**config.mk**
```make
export PLATFORM = asap7
export DESIGN_NAME = rgb_seq_monitor
export DESIGN_NICKNAME = d
export VERILOG_FILES = /design/src/rtl/rgb_seq_monitor.sv
export SDC_FILE = /design/constraint.sdc
export NUM_CORES = 1
export LEC_CHECK = 0
export BUFFER_PORTS_ARGS = -buffer_cell BUFx4_ASAP7_75t_R
export CAP_MARGIN = 25
export CELL_PAD_IN_SITES_DETAIL_PLACEMENT = 1
export CELL_PAD_IN_SITES_GLOBAL_PLACEMENT = 1
export CORE_MARGIN = 1
export CORE_UTILIZATION = 44
export CORNER = TC
export CTS_CLUSTER_DIAMETER = 5
export DETAILED_ROUTE_END_ITERATION = 6
export GPL_ROUTABILITY_DRIVEN = 0
export PLACE_DENSITY_LB_ADDON = 0.1
export SYNTH_ARGS = -nofsm -noshare
export SYNTH_HDL_FRONTEND = slang
export SYNTH_SLANG_ARGS = --single-unit
```
**constraint.sdc**
```tcl
# times in ps, capacitances in fF
create_clock -name clk -period 350 [get_ports clk]
set_input_delay 35 -clock clk [delete_from_list [all_inputs] [get_ports clk]]
set_output_delay 35 -clock clk [all_outputs]
set_load 1 [all_outputs]
```
**src/rtl/rgb_seq_monitor.sv**
```systemverilog
// rgb_seq_monitor
//   Watches sampled RGB LED drive lines and checks that they follow the
//   sequence BLANK -> RED -> GREEN -> BLUE -> BLANK. Each colour must be
//   held for exactly COUNTER_MAX clk cycles. Complete legal sequences are
//   counted. The first protocol violation since the last clear is latched.
//
// Ports
//   clk        : single clock, rising edge
//   reset      : asynchronous, active-high reset
//   red/green/blue : sampled LED drive, synchronous to clk
//   err_clr    : one-cycle synchronous clear of error / err_code
//   phase      : decoded phase (BLANK=00, RED=01, GREEN=11, BLUE=10)
//   seq_done   : one-cycle pulse per complete legal sequence
//   seq_count  : number of complete legal sequences (wraps)
//   error      : sticky violation flag
//   err_code   : first violation (00 none, 01 combination, 10 order, 11 duration)
//   dbg_state  : current FSM state, for checkers
//                (0 IDLE, 1 RED, 2 GREEN, 3 BLUE, 4 RESYNC)
//
// Handshake: none. A sample is taken on every rising edge of clk.
module rgb_seq_monitor #(
  parameter int COUNTER_MAX     = 10,
  parameter int SEQ_COUNT_WIDTH = 8
) (
  input  logic                       clk,
  input  logic                       reset,
  input  logic                       red,
  input  logic                       green,
  input  logic                       blue,
  input  logic                       err_clr,
  output logic [1:0]                 phase,
  output logic                       seq_done,
  output logic [SEQ_COUNT_WIDTH-1:0] seq_count,
  output logic                       error,
  output logic [1:0]                 err_code,
  output logic [2:0]                 dbg_state
);

  localparam int CW = $clog2(COUNTER_MAX + 1);
  localparam logic [CW-1:0] CMAX = CW'(COUNTER_MAX);
  localparam logic [CW-1:0] CONE = CW'(1);

  localparam logic [1:0] E_COMB  = 2'b01;
  localparam logic [1:0] E_ORDER = 2'b10;
  localparam logic [1:0] E_DUR   = 2'b11;

  typedef enum logic [2:0] {
    S_IDLE   = 3'd0,
    S_RED    = 3'd1,
    S_GREEN  = 3'd2,
    S_BLUE   = 3'd3,
    S_RESYNC = 3'd4
  } state_t;

  state_t                     state_q, state_d;
  logic [CW-1:0]              cnt_q, cnt_d;
  logic [1:0]                 phase_q, phase_d;
  logic                       seq_done_q, seq_done_d;
  logic [SEQ_COUNT_WIDTH-1:0] seq_count_q;
  logic                       error_q;
  logic [1:0]                 err_code_q;
  logic                       err_hit;
  logic [1:0]                 err_kind;

  // Sample decode
  logic is_blank, is_r, is_g, is_b, is_illegal;
  assign is_blank   = ({red, green, blue} == 3'b000);
  assign is_r       = ({red, green, blue} == 3'b100);
  assign is_g       = ({red, green, blue} == 3'b010);
  assign is_b       = ({red, green, blue} == 3'b001);
  assign is_illegal = !(is_blank || is_r || is_g || is_b);

  logic   same_colour, legal_next, at_max;
  state_t next_colour;
  assign at_max      = (cnt_q == CMAX);
  assign same_colour = ((state_q == S_RED)   && is_r) ||
                       ((state_q == S_GREEN) && is_g) ||
                       ((state_q == S_BLUE)  && is_b);
  assign legal_next  = ((state_q == S_RED)   && is_g) ||
                       ((state_q == S_GREEN) && is_b) ||
                       ((state_q == S_BLUE)  && is_blank);
  assign next_colour = is_g ? S_GREEN : (is_b ? S_BLUE : S_IDLE);

  always_comb begin
    state_d    = state_q;
    cnt_d      = cnt_q;
    seq_done_d = 1'b0;
    err_hit    = 1'b0;
    err_kind   = 2'b00;
    case (state_q)
      S_IDLE: begin
        cnt_d = '0;
        if (is_illegal) begin
          err_hit  = 1'b1;
          err_kind = E_COMB;
        end else if (is_r) begin
          state_d = S_RED;
          cnt_d   = CONE;
        end else if (is_g || is_b) begin
          err_hit  = 1'b1;
          err_kind = E_ORDER;
        end
      end
      S_RED, S_GREEN, S_BLUE: begin
        // Priority: combination, then duration, then order.
        if (is_illegal) begin
          err_hit  = 1'b1;
          err_kind = E_COMB;
        end else if (same_colour) begin
          if (at_max) begin
            err_hit  = 1'b1;
            err_kind = E_DUR;
          end else begin
            cnt_d = cnt_q + CONE;
          end
        end else if (!at_max) begin
          err_hit  = 1'b1;
          err_kind = E_DUR;
        end else if (legal_next) begin
          state_d    = next_colour;
          cnt_d      = (next_colour == S_IDLE) ? '0 : CONE;
          seq_done_d = (state_q == S_BLUE);
        end else begin
          err_hit  = 1'b1;
          err_kind = E_ORDER;
        end
      end
      S_RESYNC: begin
        // Violations are not reported here; only wait for BLANK.
        cnt_d = '0;
        if (is_blank) state_d = S_IDLE;
      end
      default: begin
        state_d = S_IDLE;
        cnt_d   = '0;
      end
    endcase
    if (err_hit) begin
      state_d = S_RESYNC;
      cnt_d   = '0;
    end
  end

  always_comb begin
    case (state_d)
      S_RED:   phase_d = 2'b01;
      S_GREEN: phase_d = 2'b11;
      S_BLUE:  phase_d = 2'b10;
      default: phase_d = 2'b00;
    endcase
  end

  always_ff @(posedge clk or posedge reset) begin
    if (reset) begin
      state_q     <= S_IDLE;
      cnt_q       <= '0;
      phase_q     <= 2'b00;
      seq_done_q  <= 1'b0;
      seq_count_q <= '0;
      error_q     <= 1'b0;
      err_code_q  <= 2'b00;
    end else begin
      state_q    <= state_d;
      cnt_q      <= cnt_d;
      phase_q    <= phase_d;
      seq_done_q <= seq_done_d;
      if (seq_done_d) seq_count_q <= seq_count_q + 1'b1;
      // A new error beats a simultaneous clear and latches its own code.
      if (err_hit) begin
        error_q <= 1'b1;
        if (err_clr || (err_code_q == 2'b00)) err_code_q <= err_kind;
      end else if (err_clr) begin
        error_q    <= 1'b0;
        err_code_q <= 2'b00;
      end
    end
  end

  assign phase     = phase_q;
  assign seq_done  = seq_done_q;
  assign seq_count = seq_count_q;
  assign error     = error_q;
  assign err_code  = err_code_q;
  assign dbg_state = state_q;

endmodule
```
# == Yosys cells after proc, flatten, opt, wreduce, memory -nomap -nowiden ==
# Index checks and enable logic that the tools add are counted.
# op_classes
muxes,50
n_eq_ne,16
n_reduce_logical,23
addsub,2
# op_table
op,n
$mux W2,13
$mux W3,8
$mux W4,6
$mux W1,18
$eq A3 B2 Y1 const B,5
$ne A4 B4 Y1 const B,3
$eq A3 B1 Y1 const B,3
$logic_not A3 Y1,3
$logic_or A1 B1 Y1,9
$pmux W3 S3,1
$add A8 B1 Y8 const B,1
$pmux W4 S2,1
$eq A3 B3 Y1 const B,2
$logic_and A1 B1 Y1,6
$pmux W2 S3,1
$add A4 B1 Y4 const B,1
$eq A4 B4 Y1 const B,1
$pmux W2 S2,1
$reduce_and A4 Y1,1
$ne A3 B3 Y1 const B,1
$reduce_or A3 Y1,1
$logic_not A2 Y1,1
$ne A2 B1 Y1 const B,1
$pmux W1 S2,1
2 further kinds,2
# word_totals
wordCells,98
reg_bits,21

# == Logic depth before layout (Yosys ltp) ==
# Gate-level depths: netlist of the first run.
# logic_depth
depth_word,12
mapped_depth,7

# == Worst setup path before layout of the first run ==
# Ideal clock, no wire load.
# synth_timing
kind,flip-flop to flip-flop
start,register cnt_q[0]
end,register seq_count_q[7] (netlist: seq_count[7])
required_ps,325.4
setup_slack_ps,29.8
path_buffers,0
arrival_ps,295.6
path_stages_with_launch,7
setup_ps,24.6
path_cell_list,DFFASRHQNx1 INVx1 OR4x1 AO211x2 OR5x1 OR4x1 XNOR2x1
# synth_between
elab_chain_cells,5
# synth_lines
element,line_no,rtl
"start, declared",56,"logic [CW-1:0] cnt_q, cnt_d;"
"start signal, assigned",164,cnt_q <= cnt_d;
$eq A4 B4 Y1,75,assign at_max = (cnt_q == CMAX);
$mux W1,116,end else if (!at_max) begin
$mux W1,109,end else if (same_colour) begin
$mux W1,106,if (is_illegal) begin
$mux W1,90,case (state_q)
"end signal, assigned",167,if (seq_done_d) seq_count_q <= seq_count_q + 1'b1;
"end, declared",59,logic [SEQ_COUNT_WIDTH-1:0] seq_count_q;
# No other way between the ends.
# A chain may end at the register's enable or synchronous reset.

# == Worst setup path after layout of the first run ==
# Same ends and word-level chain as after synthesis.

==> results.toml, run 1 <==
[timing]
tightestPinTransition_ps = 174
setup_viol = 0
tns_ps = 0
drv_slew = 0
finalHoldViolCount = 0
final.setup_skew_ps = 3.98
rsz0062_at_grt = "false"
slew_headroom_pct = 45.7
fmax_ghz = 3.06
timing.final.crit_period_ps = 327
min_period_over_period_pct = 93.4

[critical_path]
worstPathArrival_ps = 356
timing.rr.end = "seq_count[7]"
cp-start-kind = "register"
path_max_fanout = 6
worstPathRequired_ps = 380
ff2ff_setup_slack_ps = 23
worstRegToRegCells = 6
end_kind = "register"
regToRegStartpoint = "cnt_q[0]"
critPathKind = "reg -> reg"

[clocking]
clockRootBuffer = "BUFx2"
cts_buffer_depth = 2
post_cts_hold_buffer_count = 0
cts_tree = "built"
cts_resized = 0
postCtsSetupBuffers = 0
cts_sinks = 20
cts_max_level = 1
clk_latency_ps = 47
cts_buffers = 3
cts.clk_slew.worst_paths_ps = 35

[placed_design]
post-place-cells = 215
dpl.hpwl_um = 273
io_buffers = 22

[cells_and_area]
drive_above_1_share_pct = 28.9
instances_no_fill = 219
n_antenna_cell = 0
syn_to_final_growth_pct = 23.9
fin_nets = 180

[grt]
grt_pass1_wl_um = 582
grt_usage_pct = 6.60
grt_overflow = 0
grt_pass1_vias = 1294
grt_max_degree = 21

[route]
vias = 1266
drt_first_pass_iters = 2
wl_per_cell_um = 1.58
antenna_left = 0
wl_um = 345
drtIter0Drc = 20
via_per_inst = 5.78
drc = 0

[synth]
ys_seq_area_share_pct = 42.2
ys_ff_latch = 20
synthCells = 133
synthArstFlopShare_pct = 100
synth_flop_cell = "DFFASRHQNx1"
synth_area_um2 = 18.0
syn_avg_cell_area_um2 = 0.135
synth_cell_types = 29
yosysWarnings = 1

[floorplan]
core_area_um2 = 39.2
rows = 23
die_y_um = 8.39
die_area_um2 = 70.4
start_util_pct = 45.8
ios = 23
dieWidth_um = 8.39

[worst_hold_path]
holdCritStartpoint = "err_clr"
hp-class = "in -> reg"
hold_depth = 3
min_to = "error"

[run]
cap_violations = 0

[power]
peakVddDrop_mv = 2.38
p_per_area_nw_per_um2 = 6630
leakage_nw = 17.7

[status]
status = "finished clean"
-- worst max path at each step --
| stage | cells after the start | endpoint | start | slack, ps |
|---|---|---|---|---|
| global placement | 6 | seq_count[7] | cnt_q[0] | 32 |
| detailed placement | 6 | seq_count[7] | cnt_q[0] | 25 |
| floorplan | 6 | seq_count[7] | cnt_q[0] | 30 |
| global route | 6 | seq_count[7] | cnt_q[0] | 13 |
| finish | 6 | seq_count[7] | cnt_q[0] | 23 |
| CTS | 6 | seq_count[7] | cnt_q[0] | 23 |
-- through the flow --
| stage | hold WS [ps] | power [mW] | utilization, % | worst slack (ps) | instance area (um^2) |
|---|---|---|---|---|---|
| 2_1_floorplan | 47.9 | 0.0959 | - | 29.8 | 18.8 |
| 3_3_place_gp | 65.7 | 0.110 | 55.7 | 32.3 | 21.9 |
| 3_5_place_dp | 66.0 | 0.110 | 55.7 | 24.8 | 21.9 |
| 4_1_cts | 16.0 | 0.150 | 56.7 | 22.9 | 22.3 |
| 5_1_grt | 15.8 | 0.154 | 56.7 | 12.9 | 22.3 |
| 6_report | 17.6 | 0.148 | 56.7 | 23.1 | 22.3 |
-- power by group --
group / leakage (nW) / switching, mW / internal, mW
Sequential: 3.06 / 0.00771 / 0.0532
Combinational: 14.2 / 0.0221 / 0.0253
Clock: 0.443 / 0.0209 / 0.0184
Total: 17.7 / 0.0507 / 0.0969
-- synthesized netlist by cell type (3+ instances only) --
| library cell | n | share of area, % |
|---|---|---|
| AND2x2 | 5 | 2.4 |
| AND3x1 | 5 | 2.4 |
| AND4x1 | 3 | 1.7 |
| AO21x1 | 8 | 3.9 |
| AO22x1 | 3 | 2.2 |
| AO32x1 | 3 | 1.9 |
| BUFx2 | 3 | 1.2 |
| DFFASRHQNx1 | 20 | 42 |
| INVx1 | 28 | 6.8 |
| NAND2x1 | 5 | 2.4 |
| OA21x2 | 3 | 1.7 |
| OAI21x1 | 3 | 1.9 |
| OR3x1 | 10 | 4.9 |
| OR4x1 | 6 | 3.4 |
| XNOR2x2 | 6 | 5.4 |
-- cell type report --
type,count,area [um^2]
flip-flops and latches,20,7.58
inverters,29,1.28
fillers,293,17.0
clock buffers,4,0.394
multi-input cells,76,8.37
well taps,46,1.34
repair buffers,24,2.42
tie cells,20,0.875
-- layer usage --
| metal | vias up | global-route usage, % | wire length, um |
|---|---|---|---|
| M3 | 45 | 13.0 | 169 |
| M7 | - | 0 | 0 |
| M6 | 0 | 0 | 0 |
| M2 | 711 | 15.3 | 141 |
| M5 | 0 | 2.14 | 11 |
| M1 | 497 | - | - |
| M4 | 13 | 1.98 | 22 |
-- flip-flops by register name, summed over array words and instances, names as in the netlist --
register   cells
dbg_state      3
cnt_q          4
seq_done       1
phase          1
err_code       2
seq_count      8
error          1
-- critical path: stages (launching register included) --
cell and delay [ps]:
DFFASRHQNx1 75, INVx1 25, OR4x1 59, AO211x2 32, OR5x1 58, OR4x1 47
XNOR2x1 14
-- kinds of logic (layout without fill, tap and decap cells) --
group                      count (synthesis)  after routing  synth area share, %
buffers and inverters                     36             57                 11.0
other                                      1             20                0.244
DFF                                       20             20                 42.2
xor gates and xnor gates                  10             10                 9.09
and+or+nand+nor                           41             41                 21.2
adders and majority gates                  1              1                0.731
AOI/OAI and AO/OA                         24             24                 15.6
-- placed cells by master, fill, tap and decap left out, types with 3 or more instances in the layout --
cell type and count:
AND3x1 5, TIEHIx1 20, BUFx4 22, OR4x1 6, DFFASRHQNx1 20, AO21x1 8, AO32x1 3, OR3x1 10
BUFx2 3, AND2x2 5, INVx1 28, AND4x1 3, NAND2x1 5, OAI21x1 3, AO22x1 3, XNOR2x2 6
OA21x2 3
Power figures use the tool's default switching activity.
==> inputs of run 2 (changes only) <==
--- a/config.mk
+++ b/config.mk
@@ -5,12 +5,14 @@
 export SDC_FILE = /design/constraint.sdc
 export NUM_CORES = 1
 export LEC_CHECK = 0
+export ABC_AREA = 1
+export ABC_CLOCK_PERIOD_IN_PS = 350
 export BUFFER_PORTS_ARGS = -buffer_cell BUFx4_ASAP7_75t_R
 export CAP_MARGIN = 25
 export CELL_PAD_IN_SITES_DETAIL_PLACEMENT = 1
 export CELL_PAD_IN_SITES_GLOBAL_PLACEMENT = 1
 export CORE_MARGIN = 1
-export CORE_UTILIZATION = 44
+export CORE_UTILIZATION = 45
 export CORNER = TC
 export CTS_CLUSTER_DIAMETER = 5
 export DETAILED_ROUTE_END_ITERATION = 6
==> run 2 against run 1 <==
- critical path depth rose by 5
- clock power fell by 24%
- largest power group is now combinational cells
- global-route usage shrank 0.21 points
- setup slack improved by 7.3 ps
==> results.toml, run 2 <==
[power]
peakVddDrop_mv = 1.43
p_switching_mw = 0.0649
power_frac_comb_pct = 45.2
leakage_nw = 20.6
p_sw_share_pct = 41.0
p_seq_share_pct = 35.9
p_per_area_nw_per_um2 = 6300
p_clk_share_pct = 18.8
internal_power_mw = 0.0935

[synth]
synth.top_cell.area_share_pct = 36.3
synthCells = 155
synth_area_leaders = "DFFASRHQNx1, NAND2x1, INVx1"
synth.most_common_cell = "INVx1"
yosys.area.top_type = "DFFASRHQNx1"
yosysWarnings = 1
synth_cell_types = 29
synthTopCellsByCount = "INVx1, DFFASRHQNx1, NAND2x1, NOR2x1"
syn_avg_cell_area_um2 = 0.135
ys_seq_area_share_pct = 36.3
synthArstFlopShare_pct = 100
synth_flop_cell = "DFFASRHQNx1"
ys_ff_latch = 20
synth_area_um2 = 20.9

[critical_path]
worstPathRequired_ps = 380
slowest_delay_ps = 62
crit_top_cell = "NAND2x1"
worstRegToRegCells = 11
timing.rr.end = "seq_count[6]"
end_kind = "register"
path_buf_inv = 2
cp-start-kind = "register"
crit_path_top_delay_cell = "DFFASRHQNx1"
regToRegStartpoint = "dbg_state[2]"
path_cells = "BUFx3 -> NAND2x1 -> NOR2x1 -> NAND2x1 -> NAND3x1 -> INVx1 -> NOR2x2 -> NAND2x2 -> NOR2x2 -> NAND2x1 -> XOR2x1"
ff2ff_setup_slack_ps = 30
path_max_fanout = 6
cpLargestDelayFamily = "simple AND/OR/NAND/NOR gates"
critPathKind = "reg -> reg"
worstPathArrival_ps = 349

[route]
vias = 1319
wl_per_cell_um = 1.52
drc = 0
antenna_left = 0
drt_first_pass_iters = 3
wl_um = 370
via_per_inst = 5.41
drtIter0Drc = 18

[clocking]
cts.clk_slew.worst_paths_ps = 34
cts_resized = 0
cts_sinks = 20
cts_tree = "built"
cts_buffers = 3
cts_buffer_depth = 2
cts_max_level = 1
clockRootBuffer = "BUFx2"
post_cts_hold_buffer_count = 0
clk_latency_ps = 47
postCtsSetupBuffers = 0

[timing]
finalHoldViolCount = 0
fmax_ghz = 3.13
slew_headroom_pct = 46.7
min_period_over_period_pct = 91.3
tightestPinTransition_ps = 171
final.setup_skew_ps = 3.76
tns_ps = 0
setup_viol = 0
timing.final.crit_period_ps = 320
drv_slew = 0
rsz0062_at_grt = "false"

[worst_hold_path]
holdCritStartpoint = "err_clr"
min_to = "error"
hold_depth = 3
hp-class = "in -> reg"

[floorplan]
ios = 23
core_area_um2 = 43.7
dieWidth_um = 8.82
start_util_pct = 47.8
die_y_um = 8.82
rows = 24
die_area_um2 = 77.7

[cells_and_area]
syn_to_final_growth_pct = 20.2
final_common_cell = "INVx1"
final_cell_mix = "INVx1, BUFx4, DFFASRHQNx1, TIEHIx1, NAND2x1"
instances_no_fill = 244
fin_nets = 204
largest_reg_flops = 8
n_antenna_cell = 0
drive_above_1_share_pct = 29.6
fillCellCount = 318

[placed_design]
post-place-cells = 241
io_buffers = 22
dpl.hpwl_um = 315

[grt]
grt_pass1_vias = 1331
grt_pass1_wl_um = 625
grt_usage_pct = 6.39
grt_overflow = 0
grt_max_degree = 21

[status]
status = "finished clean"

[run]
cap_violations = 0
run 2: changes by cell type after synthesis, moves of 3 or more:
cell     change
NOR2x2       +5
XOR2x2       +5
OR3x1        -7
AOI21x1      +4
OR4x1        -5
NOR3x1       +3
NAND2x2      +5
NOR2x1       +8
NAND3x1      +4
NAND2x1     +13
AO22x1       -3
XNOR2x2      -6
OA21x2       -3
INVx1        +3
run 2: metal layers:
layer | wire length, um | GRT usage [%] | vias to the layer above
M7 | 0 | 0 | -
M6 | 0 | 0 | 0
M5 | 12 | 1.89 | 0
M4 | 20 | 1.86 | 17
M3 | 195 | 13.5 | 48
M2 | 142 | 13.7 | 726
M1 | - | - | 528
run 2: worst min-delay path: cells and delay by family:
kind            cells  cell delay (ps)
compound gates      1               20
buf+inv             2               30
run 2: cells by family (layout without fill, tap and decap cells):
family	Yosys count	after routing	share of synthesized area, %
xor gates and xnor gates	9	9	7.04
AOI/OAI and AO/OA	20	20	10.3
buffers and inverters	41	63	12.1
and+or+nand+nor	64	64	34.2
DFF	20	20	36.3
other	1	20	0.209
run 2: cell type report:
class | count | area (um^2) | area share [%]
tap | 48 | 1.40 | 5.57
multi-input combinational | 93 | 10.8 | 42.8
timing repair buffer | 25 | 2.51 | 9.98
clock buffer | 3 | 0.219 | 0.870
inverter | 35 | 1.79 | 7.13
sequential | 20 | 7.58 | 30.2
tie | 20 | 0.875 | 3.48
run 2: worst max path at each step:
stage                             from  slack, ps  cells past startpoint      endpoint
after floorplan           dbg_state[2]         58                     11  seq_count[6]
after global placement    dbg_state[2]         40                     11  seq_count[6]
after detailed placement  dbg_state[2]         33                     11  seq_count[6]
after CTS                 dbg_state[2]         31                     11  seq_count[6]
after global routing      dbg_state[0]         18                     12  seq_count[6]
final                     dbg_state[2]         30                     11  seq_count[6]
run 2: power groups by stage:
stage / logic [mW] / registers, mW / clock network [mW]
after floorplan: 0.0572 / 0.0587 / 0
after global placement: 0.0715 / 0.0584 / 0
after detailed placement: 0.0722 / 0.0587 / 0
after CTS: 0.0725 / 0.0570 / 0.0304
after global routing: 0.0755 / 0.0572 / 0.0320
final: 0.0717 / 0.0569 / 0.0298
run 2: metrics by stage:
stage	power, mW	hold slack (ps)	utilization [%]	area, um^2	worst slack (ps)
after detailed placement	0.131	61.7	57.0	24.9	33.0
after CTS	0.160	16.7	57.5	25.1	30.9
after global placement	0.130	61.5	57.0	24.9	39.7
after floorplan	0.116	48.9	-	21.7	58.4
after global routing	0.165	17.1	57.5	25.1	18.1
final	0.158	18.6	57.5	25.1	30.4
